--- config.mk ---
export PLATFORM = asap7
export DESIGN_NAME = pwm_gen
export DESIGN_NICKNAME = d
export VERILOG_FILES = /design/src/rtl/pwm_gen_pkg.sv /design/src/rtl/pwm_gen_cfg.sv /design/src/rtl/pwm_gen.sv
export SDC_FILE = /design/constraint.sdc
export NUM_CORES = 1
export LEC_CHECK = 0
export BUFFER_PORTS_ARGS = -buffer_cell BUFx2_ASAP7_75t_R
export CAP_MARGIN = 25
export CORE_ASPECT_RATIO = 1.25
export CORE_MARGIN = 1
export CORE_UTILIZATION = 35
export CORNER = BC
export DETAILED_ROUTE_END_ITERATION = 16
export HOLD_SLACK_MARGIN = 6.0
export PLACE_DENSITY = 0.54
export SYNTH_ARGS = -nofsm -noshare
export SYNTH_HDL_FRONTEND = slang
export SYNTH_SLANG_ARGS = --single-unit
--- constraint.sdc ---
# times in ps, capacitances in fF
create_clock -name sys_clk -period 330 [get_ports sys_clk]
set_input_delay 16.5 -clock sys_clk [delete_from_list [all_inputs] [get_ports sys_clk]]
set_output_delay 16.5 -clock sys_clk [all_outputs]
set_load 0.5 [all_outputs]
--- src/rtl/pwm_gen_pkg.sv ---
// Shared constants and state encoding for the PWM generator.
package pwm_gen_pkg;

  localparam int unsigned CNT_W      = 32;
  localparam int unsigned MIN_PERIOD = 2;

  localparam logic [CNT_W-1:0] DEF_PERIOD = 32'd50000;
  localparam logic [CNT_W-1:0] DEF_DUTY   = 32'd25000;

  typedef enum logic {
    IDLE = 1'b0,
    RUN  = 1'b1
  } state_t;

endpackage

--- src/rtl/pwm_gen_cfg.sv ---
// Config handshake, shadow registers, period clamp and active period/duty.
// Optional duty ramp (one step per period) when PWM_GEN_RAMP_EN is defined.
module pwm_gen_cfg
  import pwm_gen_pkg::*;
#(
  parameter int unsigned      CNT_W      = 32,
  parameter logic [CNT_W-1:0] DEF_PERIOD = CNT_W'(50000),
  parameter logic [CNT_W-1:0] DEF_DUTY   = CNT_W'(25000)
) (
  input  logic             i_clk,
  input  logic             i_rst,
  input  logic             i_valid,
  output logic             o_ready,
  input  logic [CNT_W-1:0] i_period,
  input  logic [CNT_W-1:0] i_duty,
  input  logic             i_load,
  output logic [CNT_W-1:0] o_per_act,
  output logic [CNT_W-1:0] o_duty_act
);

  logic             r_pending;
  logic             r_ready;
  logic [CNT_W-1:0] r_sh_per;
  logic [CNT_W-1:0] r_sh_duty;
  logic [CNT_W-1:0] r_per_act;
  logic [CNT_W-1:0] r_duty_act;

  logic             w_accept;
  logic [CNT_W-1:0] w_per_clamp;

  assign w_accept    = i_valid && r_ready;
  assign w_per_clamp = (i_period < CNT_W'(MIN_PERIOD)) ? CNT_W'(MIN_PERIOD) : i_period;

`ifdef PWM_GEN_RAMP_EN
  logic [CNT_W-1:0] w_duty_step;

  // Move the active duty one count toward the shadow target.
  always_comb begin
    w_duty_step = r_duty_act;
    if (r_duty_act < r_sh_duty) begin
      w_duty_step = r_duty_act + CNT_W'(1);
    end else if (r_duty_act > r_sh_duty) begin
      w_duty_step = r_duty_act - CNT_W'(1);
    end
  end
`endif

  // Accept only while nothing is pending, so accept and load never collide.
  always_ff @(posedge i_clk) begin
    if (i_rst) begin
      r_pending  <= 1'b0;
      r_ready    <= 1'b1;
      r_sh_per   <= DEF_PERIOD;
      r_sh_duty  <= DEF_DUTY;
      r_per_act  <= DEF_PERIOD;
      r_duty_act <= DEF_DUTY;
    end else if (w_accept) begin
      r_sh_per  <= w_per_clamp;
      r_sh_duty <= i_duty;
      r_pending <= 1'b1;
      r_ready   <= 1'b0;
    end else if (i_load && r_pending) begin
      r_per_act <= r_sh_per;
`ifdef PWM_GEN_RAMP_EN
      r_duty_act <= w_duty_step;
      if (w_duty_step == r_sh_duty) begin
        r_pending <= 1'b0;
        r_ready   <= 1'b1;
      end
`else
      r_duty_act <= r_sh_duty;
      r_pending  <= 1'b0;
      r_ready    <= 1'b1;
`endif
    end
  end

  assign o_ready    = r_ready;
  assign o_per_act  = r_per_act;
  assign o_duty_act = r_duty_act;

endmodule

--- src/rtl/pwm_gen.sv ---
// PWM generator top: IDLE/RUN FSM, period counter and registered outputs.
// Define PWM_GEN_RAMP_EN to ramp duty changes one count per period.
module pwm_gen #(
  parameter int unsigned      CNT_W      = pwm_gen_pkg::CNT_W,
  parameter logic [CNT_W-1:0] DEF_PERIOD = CNT_W'(pwm_gen_pkg::DEF_PERIOD),
  parameter logic [CNT_W-1:0] DEF_DUTY   = CNT_W'(pwm_gen_pkg::DEF_DUTY)
) (
  input  logic             sys_clk,
  input  logic             sys_rst,
  input  logic             enable,
  input  logic             cfg_valid,
  output logic             cfg_ready,
  input  logic [CNT_W-1:0] cfg_period,
  input  logic [CNT_W-1:0] cfg_duty,
  output logic             pwm_out,
  output logic             period_tick
);

  import pwm_gen_pkg::*;

  state_t           r_state;
  logic [CNT_W-1:0] r_cnt;
  logic             r_pwm;
  logic             r_tick;

  logic [CNT_W-1:0] w_per_act;
  logic [CNT_W-1:0] w_duty_act;
  logic             w_load;

  // Shadow may load any time in IDLE, otherwise only on the last cycle of a period.
  assign w_load = (r_state == IDLE) || r_tick;

  pwm_gen_cfg #(
    .CNT_W      (CNT_W),
    .DEF_PERIOD (DEF_PERIOD),
    .DEF_DUTY   (DEF_DUTY)
  ) u_cfg (
    .i_clk      (sys_clk),
    .i_rst      (sys_rst),
    .i_valid    (cfg_valid),
    .o_ready    (cfg_ready),
    .i_period   (cfg_period),
    .i_duty     (cfg_duty),
    .i_load     (w_load),
    .o_per_act  (w_per_act),
    .o_duty_act (w_duty_act)
  );

  // r_tick is set one edge early so it is high exactly while r_cnt == per_act-1;
  // period >= 2 guarantees no tick on the cycle right after a wrap or start.
  always_ff @(posedge sys_clk) begin
    if (sys_rst) begin
      r_state <= IDLE;
      r_cnt   <= '0;
      r_pwm   <= 1'b0;
      r_tick  <= 1'b0;
    end else begin
      r_pwm <= (r_state == RUN) && (r_cnt < w_duty_act);
      if (!enable) begin
        r_state <= IDLE;
        r_cnt   <= '0;
        r_tick  <= 1'b0;
      end else begin
        r_state <= RUN;
        if (w_load) begin
          r_cnt <= '0;
        end else begin
          r_cnt <= r_cnt + CNT_W'(1);
        end
        r_tick <= (r_state == RUN) && (r_cnt == w_per_act - CNT_W'(2));
      end
    end
  end

  assign pwm_out     = r_pwm;
  assign period_tick = r_tick;

endmodule

### Yosys cells after proc, flatten, opt, wreduce, memory -nomap -nowiden

Cells that the tools add are included.

* register bits: 165
* input bits: 68
* output and inout bits: 3
* logic and storage cells: 33

* add/subtract/negate cells: 2
* magnitude comparators: 2
* eq/ne operators: 1
* mux-type cells: 6
* bitwise gates (word level): 3
* reduce and logical (&&, ||, !) cells: 9

Operator list (count)
* $add A32 B1 Y32 const B: 1
* $eq A32 B32 Y1: 1
* $lt A32 B2 Y1 const B: 1
* $lt A32 B32 Y1: 1
* $mux W32: 1
* $sub A32 B2 Y32 const B: 1
* $mux W1: 5
* $logic_and A1 B1 Y1: 4
* $not A1 Y1: 3
* $reduce_or A3 Y1: 1
* $reduce_and A2 Y1: 1
* $reduce_bool A2 Y1: 1
* $reduce_or A2 Y1: 1
* $logic_or A1 B1 Y1: 1

### Longest topological paths before layout

Gate-level depths: netlist (run 1).

* depth in word-level cells: 5
* gate-level depth with buffers: 10
* gate-level depth less buffers: 8

### Hierarchy

A second synthesis (run 1) with hierarchy kept.

* cells, all modules: 904
* area, all modules: 119.818 um^2

By module, submodules not included
* pwm_gen_cfg: times used 1, cells an instance 525, area an instance 73.469 um^2
* pwm_gen: times used 1, cells an instance 379, area an instance 46.350 um^2

### Worst setup path after synthesis (run 1)

OpenSTA, ideal clock, no wires.

* kind: flip-flop to flip-flop
* start: reg r_cnt[0]
* end: reg r_cnt[31]
* library setup time: 14.9 ps
* data arrival time: 303.2 ps
* data required time: 315.1 ps
* slack: 11.9 ps
* cell stages (with the launch flop): 10
* clock period less this slack: 318.1 ps
* path through: DFFHQNx1 -> OR5x1 -> OR5x1 -> BUFx3 -> OR4x1 -> OR4x1 -> OR4x1 -> OR3x1 -> XNOR2x1 -> AND2x4

* cells in the longest elaborated chain, start to end: 1

RTL lines
* start, declared: line pwm_gen.sv:22 `logic [CNT_W-1:0] r_cnt;`
* start signal, assigned: line pwm_gen.sv:68 `r_cnt <= r_cnt + CNT_W'(1);`
* $add A32 B1 Y32: line pwm_gen.sv:68

No other way between the ends.
A chain may end at the register's enable or synchronous reset.

### Final worst setup path (run 1)

* start: reg r_cnt[2]
* end: reg r_cnt[31]

The elaborated chain is that of the path after synthesis.

==> flow_metrics.py, run 1 <==
metrics = {
    "status": {
        "status": "completed",
    },
    "timing": {
        "rsz0062_at_grt": "no",
        "fin_tns_setup_ps": 0,
        "slew_viol_final": 0,
        "tightest_slew_ps": 155.3,
        "fin_worst_skew_ps": 3.815,
        "max_freq_mhz": 3367,
        "setup_viol": 0,
        "slew_headroom": 0.5147,
        "finalHoldViolations": 0,
        "min_period_ps": 297.0,
        "min_period_over_period": 0.9001,
    },
    "detailed_routing": {
        "m4_length_um": 123,
        "wl_per_cell_um": 1.756,
        "avgViaCountPerCell": 6.376,
        "wl_m3_mm": 1.140,
        "wl_mm": 2.364,
        "drc": 0,
        "dr.pass1.iters": 4,
        "drt-m2-wl_mm": 1.049,
        "vias": 8582,
        "drt_iter0_drc": 206,
        "ant_nets": 0,
    },
    "global_route": {
        "grt_overflow": 0,
        "grt_usage": 0.07062,
        "grt_pass1_wl_mm": 3.825,
        "grt_pass1_vias": 7953,
        "grt_start_max_net_pins": 60,
    },
    "die": {
        "coreArea_um2": 338.0,
        "fp-row-count": 76,
        "ios": 71,
        "chipWidth_um": 18.52,
        "dieArea_um2": 419.3,
        "chipHeight_um": 22.65,
        "start_util": 0.3532,
    },
    "worst_hold_path": {
        "min_from": "cfg_duty[6]",
        "min_to": "u_cfg.r_sh_duty[6]",
        "hold_class": "input pin to flop",
        "worstHoldPathCells": 5,
    },
    "layout": {
        "drive_gt1_frac": 0.5042,
        "finalNonFillerCells": 1346,
        "area_growth_pct": 24.25,
        "stdcell_area_um2": 148.3,
        "seqCellArea_um2": 48.11,
        "antenna_cells": 0,
        "multi_input_area_um2": 63.18,
        "fin_nets": 1250,
        "fin_util": 0.4388,
        "fillCellCount": 1700,
    },
    "worst_setup_path": {
        "r2r_setup_slack_ps": 33,
        "critPathKind": "flop to flop",
        "r2r_end": "r_cnt[31]",
        "cp_max_fo": 5,
        "cp_data_required_time_ps": 390,
        "start_kind": "flop",
        "endpoint_kind": "flop",
        "reg2regPathDepth": 8,
        "arrival_ps": 357,
        "r2r-start": "r_cnt[2]",
    },
    "place": {
        "place_area_um2": 127.2,
        "dp_hpwl_mm": 1.658,
        "dp.cells": 1097,
        "place_congestion": 0.5539,
        "numPortBuffers": 70,
    },
    "synth": {
        "yosysMostFrequentCell": "DFFHQNx1",
        "synth_common_cells": "165 x DFFHQNx1, 152 x NAND2x1, 113 x OA211x2",
        "async_reset_ff_frac": 0,
        "syn_area_um2": 119.4,
        "avgSynthCellArea_um2": 0.1314,
        "syn-num-nets": 976,
        "synthTopCellsByArea": "DFFHQNx1 40%, NAND2x1 11%, OA211x2 11%",
        "synth_seq_cells": 165,
        "yosysWarnings": 1,
        "seq_area_frac_synth": 0.4031,
        "yosysTopAreaCellShare": 0.4031,
        "netlist_instances": 908,
        "synth_ff_type": "DFFHQNx1",
        "yosysTopAreaCell": "DFFHQNx1",
        "synth_cell_type_count": 35,
    },
    "clocking": {
        "clkSinkCount": 165,
        "cts_root_buffer": "BUFx4",
        "clk_latency_ps": 64,
        "cts_max_path_buffers": 2,
        "htree_levels": 4,
        "cts_buffers": 17,
        "postCtsSetupRepairBufs": 0,
        "cts_tree": "built",
        "clk_pin_slew_ps": 13,
    },
    "pwr": {
        "cellInternalPower_mw": 1.382,
        "switching_share": 0.2372,
        "clkPwrFrac": 0.384,
        "p_leak_nw": 99.13,
        "p_seq_frac": 0.467,
        "power.switching_mw": 0.4300,
        "pwr_density_cell_nw_per_um2": 12220,
        "power.share.combinational": 0.149,
        "peakVddDrop_v": 0.003625,
    },
    "run": {
        "drv_cap": 0,
    },
}
-- sequential cells by signal, summed over array words and instances, names as in the netlist --
| register | cells |
|---|---|
| period_tick | 1 |
| u_cfg.o_per_act | 32 |
| pwm_out | 1 |
| u_cfg.r_sh_duty | 32 |
| u_cfg.o_duty_act | 32 |
| u_cfg.r_pending | 1 |
| r_cnt | 32 |
| u_cfg.r_sh_per | 32 |
| r_state | 1 |
| u_cfg.o_ready | 1 |
-- cells in the final DEF (no fill, tap or decap), types with 4 or more instances in the layout --
cell,n
AND2x2,20
AND3x1,44
AND4x1,16
AND5x1,5
AO21x1,40
AO221x1,5
AO22x1,6
AOI21x1,5
BUFx10,16
BUFx2,291
BUFx3,18
BUFx6f,4
DFFHQNx1,165
INVx1,94
INVx3,4
MAJx2,7
NAND2x1,151
NOR2x1,9
OA211x2,113
OA21x2,9
OAI21x1,9
OR2x2,38
OR3x1,18
OR4x1,13
OR5x1,5
XNOR2x2,48
XOR2x2,18
-- power by group through the flow --
stage | clock, mW | combinational (mW) | sequential [mW]
detailed placement | 0 | 0.207 | 0.869
global route | 0.732 | 0.284 | 0.849
floorplan | 0 | 0.174 | 0.865
CTS | 0.708 | 0.267 | 0.847
finish | 0.696 | 0.270 | 0.846
global placement | 0 | 0.207 | 0.869
-- critical path, stage by stage, from the launching register on --
cell	delay, ps
DFFHQNx1	41
OR5x1	45
OR5x1	41
OR4x1	37
OR4x1	32
OR4x1	36
OR3x1	29
XNOR2x1	18
AND2x4	14
-- layout make-up --
| type | count | share of cell area |
|---|---|---|
| Multi-Input combinational cell | 593 | 0.4260 |
| Sequential cell | 165 | 0.3245 |
| Inverter | 95 | 0.02812 |
| Clock inverter | 5 | 0.002753 |
| Timing Repair Buffer | 310 | 0.1561 |
| Tap cell | 152 | 0.02989 |
| Clock buffer | 26 | 0.03264 |
-- what timing repair did --
| action | 4_1_cts | 5_1_grt |
|---|---|---|
| endpoints found under the hold margin | 73 | 10 |
| gates resized for setup | 0 | 0 |
| hold buffers | 208 | 10 |
-- per-layer routing --
metal / vias to the layer above / share of wire / GRT usage
M1: 3628 / - / -
M4: 39 / 0.052 / 0.02047
M6: 0 / 0 / 0
M7: - / 0 / 0
M5: 0 / 0.021 / 0.01869
M3: 251 / 0.48 / 0.1379
M2: 4664 / 0.44 / 0.1678
-- cells by family after synthesis --
kind of cell    Yosys count  share of synthesized area
buf+inv                 150                    0.06853
xor+xnor                 67                    0.09015
fa+ha+maj                 7                   0.007696
flops                   165                     0.4031
compound gates          195                     0.1853
simple gates            324                     0.2452
-- per-stage QoR --
step / hold slack (ps) / power (mW) / setup WS, ps
after floorplan: 18.65 / 1.039 / 11.90
after global placement: 33.54 / 1.077 / 31.51
after detailed placement: 33.45 / 1.077 / 29.20
after CTS: 6.020 / 1.822 / 31.52
after global routing: 6.296 / 1.865 / 25.35
final: 9.653 / 1.813 / 32.98
-- worst max-delay path by stage --
| stage | slack (ps) | cells past startpoint | end | from |
|---|---|---|---|---|
| 2_1_floorplan | 12 | 9 | r_cnt[31] | r_cnt[0] |
| 3_3_place_gp | 32 | 8 | r_cnt[31] | r_cnt[2] |
| 3_5_place_dp | 29 | 8 | r_cnt[31] | r_cnt[2] |
| 4_1_cts | 32 | 8 | r_cnt[31] | r_cnt[2] |
| 5_1_grt | 25 | 8 | r_cnt[31] | r_cnt[2] |
| 6_report | 33 | 8 | r_cnt[31] | r_cnt[2] |
No activity file was read; power rests on OpenSTA's default activity.
==> run 2, diff against run 1 <==
--- a/config.mk
+++ b/config.mk
@@ -11,6 +11,7 @@
 export CORE_MARGIN = 1
 export CORE_UTILIZATION = 35
 export CORNER = BC
+export CTS_BUF_LIST = BUFx4_ASAP7_75t_R
 export DETAILED_ROUTE_END_ITERATION = 16
 export HOLD_SLACK_MARGIN = 6.0
 export PLACE_DENSITY = 0.54
==> run 2 against run 1 <==
Die area unchanged. Register-to-register slack barely moved. First-iteration DRC count fell by 6.8%. Total power down 16%. Hold slack improved by 1.0 ps. Maximum frequency shrank 0.47%. Worst setup slack worse by 1.4 ps. Clock power is 39% lower. Cell count shrank 2.6%. Core utilization down 1.5 points.
==> flow_metrics.py, run 2 (synthesized netlist as in run 1, its figures left out) <==
metrics = {
    "status": {
        "status": "completed",
    },
    "global_route": {
        "grt_usage": 0.06926,
        "grt_overflow": 0,
        "grt_start_max_net_pins": 60,
        "grt_pass1_vias": 7803,
        "grt_pass1_wl_mm": 3.750,
    },
    "worst_setup_path": {
        "endpoint_kind": "flop",
        "cpMostUsedCell": "OR4x1",
        "arrival_ps": 347,
        "critPathKind": "flop to flop",
        "critical-path-slowest-cell": "OR5x1",
        "slowest_delay_ps": 45,
        "start_kind": "flop",
        "cp_data_required_time_ps": 379,
        "critical-path-top-delay-family": "simple AND/OR/NAND/NOR gates",
        "cp.buffers_inverters": 0,
        "cp_max_fo": 5,
        "crit_chain": "OR5x1, OR5x1, OR4x1, OR4x1, OR4x1, OR3x1, XNOR2x1, AND2x4",
    },
    "clocking": {
        "clkSinkCount": 165,
        "clk_pin_slew_ps": 21,
        "cts_buffers": 17,
        "htree_levels": 4,
        "cts_tree": "built",
        "postCtsSetupRepairBufs": 0,
        "cts_root_buffer": "BUFx4",
        "cts_max_path_buffers": 2,
        "clk_latency_ps": 57,
    },
    "detailed_routing": {
        "ant_nets": 0,
        "drc": 0,
        "avgViaCountPerCell": 6.312,
        "wl_mm": 2.301,
        "wl_per_cell_um": 1.755,
        "vias": 8275,
        "dr.pass1.iters": 3,
        "drt_iter0_drc": 192,
    },
    "layout": {
        "stdcell_area_um2": 143.3,
        "drive_gt1_frac": 0.4892,
        "final_cell_mix": "253 x BUFx2, 165 x DFFHQNx1, 151 x NAND2x1",
        "area_growth_pct": 20.08,
        "antenna_cells": 0,
        "fin_nets": 1215,
        "fillCellCount": 1727,
        "final_common_cell": "BUFx2",
    },
    "die": {
        "start_util": 0.3532,
        "chipHeight_um": 22.65,
        "fp-row-count": 76,
        "ios": 71,
        "dieArea_um2": 419.3,
        "coreArea_um2": 338.0,
        "chipWidth_um": 18.52,
    },
    "timing": {
        "finalHoldViolations": 0,
        "tightest_slew_ps": 155.6,
        "rsz0062_at_grt": "no",
        "slew_headroom": 0.5136,
        "slew_viol_final": 0,
        "fin_tns_setup_ps": 0,
        "min_period_ps": 298.4,
        "fin_worst_skew_ps": 4.444,
        "max_freq_mhz": 3351,
        "min_period_over_period": 0.9043,
        "hold_slack_ps": 10.65,
        "setup_viol": 0,
    },
    "pwr": {
        "p_total_mw": 1.526,
        "p_leak_nw": 94.40,
        "pwr_density_cell_nw_per_um2": 10650,
        "peakVddDrop_v": 0.003155,
    },
    "worst_hold_path": {
        "hold_class": "input pin to flop",
    },
    "run": {
        "drv_cap": 0,
    },
    "place": {
        "place_congestion": 0.5539,
        "dp_hpwl_mm": 1.658,
        "place_area_um2": 127.2,
        "numPortBuffers": 70,
    },
}
[run 2: changes by cell type in the layout (fill, tap and decap cells not counted)]
cell / delta
BUFx10: -16
BUFx12: -2
BUFx2: -38
BUFx24: -1
BUFx4: +19
BUFx4f: -3
INVx2: +5
INVx4: +1
[run 2: worst paths after layout]
path | from | end | slack (ps) | cells after the start
max | r_cnt[2] | r_cnt[31] | 32 | 8
min | cfg_valid | u_cfg.o_ready | 11 | 4
max reg2reg | r_cnt[2] | r_cnt[31] | 32 | 8
min reg2reg | u_cfg.o_ready | u_cfg.o_ready | 45 | 2
[run 2: worst reg2reg max path: cells and delay by family, from the launching register on]
family | cells | stage delay, ps
flops | 1 | 42
simple gates | 7 | 237
xor+xnor | 1 | 12
[run 2: cell type report]
type	instances	area (µm²)	share of cell area
Sequential cell	165	48.11	0.3357
Tap cell	152	4.432	0.03093
Inverter	95	4.170	0.02909
Clock buffer	20	2.041	0.01424
Multi-Input combinational cell	593	63.18	0.4408
Timing Repair Buffer	275	20.60	0.1437
Clock inverter	11	0.7873	0.005493
[run 2: repair_timing]
item | in CTS | in global routing
resized for setup | 0 | 0
hold buffers | 180 | 3
endpoints found under the hold margin | 67 | 3
[run 2: report_power, final]
part,total [mW],leakage [nW],switching [mW],internal [mW]
logic,0.260,66.3,0.103,0.157
clock network,0.426,2.04,0.266,0.159
registers,0.841,26.0,0.0370,0.804
total,1.53,94.4,0.406,1.12
[run 2: per-layer routing]
metal  wire length, µm  track usage
M7                   0            0
M2                1031       0.1655
M6                   0            0
M3                1099       0.1342
M4                 112      0.01702
M5                  57      0.02186
[run 2: per-stage QoR]
| stage | util | std cells | setup slack (ps) |
|---|---|---|---|
| after detailed placement | 0.3762 | 1097 | 29.20 |
| final | 0.4241 | 1311 | 31.58 |
| after global placement | 0.3762 | 1097 | 31.51 |
| after CTS | 0.4234 | 1308 | 31.44 |
| after global routing | 0.4241 | 1311 | 23.94 |
| after floorplan | - | 908 | 11.90 |
==> run 3, diff against run 2 <==
--- a/config.mk
+++ b/config.mk
@@ -9,12 +9,11 @@
 export CAP_MARGIN = 25
 export CORE_ASPECT_RATIO = 1.25
 export CORE_MARGIN = 1
-export CORE_UTILIZATION = 35
+export CORE_UTILIZATION = 30
 export CORNER = BC
 export CTS_BUF_LIST = BUFx4_ASAP7_75t_R
 export DETAILED_ROUTE_END_ITERATION = 16
 export HOLD_SLACK_MARGIN = 6.0
-export PLACE_DENSITY = 0.54
 export SYNTH_ARGS = -nofsm -noshare
 export SYNTH_HDL_FRONTEND = slang
 export SYNTH_SLANG_ARGS = --single-unit
==> run 3 against run 2 <==
Clock skew grew 0.21 ps. Worst setup slack lost 8.7 ps. Routed wire length increased by 1.2%. Die area increased by 15%. Cell area is 0.46% higher. Clock power decreased by 2%. Critical endpoint unchanged. First-iteration DRC count rose by 21%. Maximum frequency is 2.8% lower. Critical path type unchanged. Sequential share of layout area decreased by 0.15 points. Non-clock buffer count increased by 4. Sequential power is essentially flat.
==> flow_metrics.py, run 3 (synthesized netlist as in run 1, its figures left out) <==
metrics = {
    "place": {
        "numPortBuffers": 70,
        "dp_hpwl_mm": 1.646,
        "place_congestion": 0.5363,
    },
    "global_route": {
        "grt_usage": 0.06137,
        "grt_overflow": 0,
        "grt_pass1_wl_mm": 3.784,
        "grt_pass1_vias": 8163,
        "grt_start_max_net_pins": 50,
    },
    "worst_setup_path": {
        "r2r_end": "r_cnt[31]",
        "start_kind": "flop",
        "cp_data_required_time_ps": 380,
        "crit_chain": "OR5x1, OR5x1, OR4x1, OR4x1, OR4x1, OR3x1, XNOR2x1, AND2x4",
        "critical-path-slowest-cell": "OR5x1",
        "critical-path-top-delay-family": "simple AND/OR/NAND/NOR gates",
        "endpoint_kind": "flop",
        "r2r_setup_slack_ps": 23,
        "reg2regPathDepth": 8,
        "cp_max_fo": 9,
        "slowest_delay_ps": 53,
        "worst-path-stages": 8,
        "r2r-start": "r_cnt[2]",
        "cpMostUsedCell": "OR4x1",
        "cp-startpoint": "r_cnt[2]",
        "arrival_ps": 357,
        "cp.buffers_inverters": 0,
        "critPathKind": "flop to flop",
        "endpoint": "r_cnt[31]",
    },
    "timing": {
        "tightest_slew_ps": 105.2,
        "max_freq_mhz": 3256,
        "slew_viol_final": 0,
        "slew_headroom": 0.6714,
        "fin_tns_setup_ps": 0,
        "fin_worst_skew_ps": 4.657,
        "min_period_ps": 307.1,
        "setup_viol": 0,
        "finalHoldViolations": 0,
        "rsz0062_at_grt": "no",
        "min_period_over_period": 0.9307,
    },
    "die": {
        "chipWidth_um": 19.84,
        "coreArea_um2": 393.3,
        "fp-row-count": 82,
        "dieArea_um2": 482.1,
        "ios": 71,
        "chipHeight_um": 24.30,
        "start_util": 0.3034,
    },
    "clocking": {
        "htree_levels": 4,
        "cts_tree": "built",
        "clkSinkCount": 165,
        "cts_resized": 0,
        "cts_buffers": 17,
        "postCtsSetupRepairBufs": 0,
        "clk_pin_slew_ps": 19,
        "hold_buffers": 186,
        "cts_max_path_buffers": 2,
        "clk_latency_ps": 58,
        "cts_root_buffer": "BUFx4",
    },
    "detailed_routing": {
        "drt_iter0_drc": 232,
        "ant_nets": 0,
        "avgViaCountPerCell": 6.330,
        "dr.pass1.iters": 4,
        "drc": 0,
        "wl_per_cell_um": 1.753,
        "vias": 8406,
        "wl_mm": 2.328,
    },
    "pwr": {
        "switching_share": 0.2678,
        "power.share.combinational": 0.172,
        "power.switching_mw": 0.4073,
        "cellInternalPower_mw": 1.114,
        "p_leak_nw": 94.71,
        "clkPwrFrac": 0.275,
        "pwr_density_cell_nw_per_um2": 10560,
        "peakVddDrop_v": 0.003580,
        "p_total_mw": 1.521,
        "p_seq_frac": 0.553,
    },
    "layout": {
        "final_common_cell": "BUFx2",
        "antenna_cells": 0,
        "final_cell_mix": "257 x BUFx2, 165 x DFFHQNx1, 151 x NAND2x1",
        "drive_gt1_frac": 0.4914,
        "area_growth_pct": 20.63,
        "fin_nets": 1219,
    },
    "run": {
        "drv_cap": 0,
    },
    "worst_hold_path": {
        "hold_class": "input pin to flop",
        "min_from": "cfg_period[4]",
    },
    "status": {
        "status": "completed",
    },
}
==> run 3: changes by cell type in the layout (fill, tap and decap cells not counted) <==
cell | before | now
BUFx4 | 20 | 19
INVx5 | 0 | 1
BUFx2 | 253 | 257
BUFx3 | 18 | 17
INVx3 | 4 | 3
INVx6 | 1 | 0
INVx2 | 6 | 10
BUFx6f | 4 | 5
INVx4 | 1 | 0
==> run 3: worst min-delay path by stage <==
stage / end / depth (start not counted)
floorplan: r_state / 1
global placement: r_state / 2
detailed placement: r_state / 2
CTS: u_cfg.r_sh_per[6] / 5
global route: u_cfg.r_sh_per[4] / 5
finish: u_cfg.r_sh_per[4] / 5
==> run 3: layout make-up <==
cell class | count | area [µm²]
fillers | 1886 | 249.4
flip-flops and latches | 165 | 48.11
clock inverters | 13 | 0.8456
inverters | 95 | 4.170
repair buffers | 279 | 20.95
well taps | 164 | 4.782
clock buffers | 19 | 1.939
multi-input cells | 593 | 63.18
==> run 3: metrics by stage <==
step / cell area (µm²) / worst slack (ps) / hold slack (ps) / instances / util
after floorplan: 119.4 / 11.90 / 18.65 / 908 / -
after global placement: 127.6 / 24.59 / 34.55 / 1109 / 0.3243
after detailed placement: 127.6 / 21.88 / 34.50 / 1109 / 0.3243
after CTS: 143.9 / 23.50 / 6.168 / 1327 / 0.3659
after global routing: 144.0 / 15.87 / 6.287 / 1328 / 0.3660
final: 144.0 / 22.88 / 11.10 / 1328 / 0.3660
==> run 3: power by group through the flow <==
stage	sequential (mW)	clock, mW	combinational, mW
6_report	0.841	0.418	0.262
5_1_grt	0.844	0.447	0.275
4_1_cts	0.842	0.428	0.261
3_5_place_dp	0.870	0	0.207
3_3_place_gp	0.870	0	0.206
2_1_floorplan	0.865	0	0.174
==> run 3: layer usage <==
metal  wire length (µm)  vias to the layer above  share of wire  global-route usage
M5                   61                        0          0.026             0.02028
M1                    -                     3567              -                   -
M7                    0                        -              0                   0
M3                 1163                      249           0.50              0.1282
M6                    0                        0              0                   0
M2                 1002                     4548           0.43              0.1327
M4                  100                       42          0.043             0.01695
==> run 3: tightest hold or removal path: stages <==
cell,delay (ps)
BUFx2,10
BUFx2,13
BUFx2,12
OR2x2,15
AO21x1,14
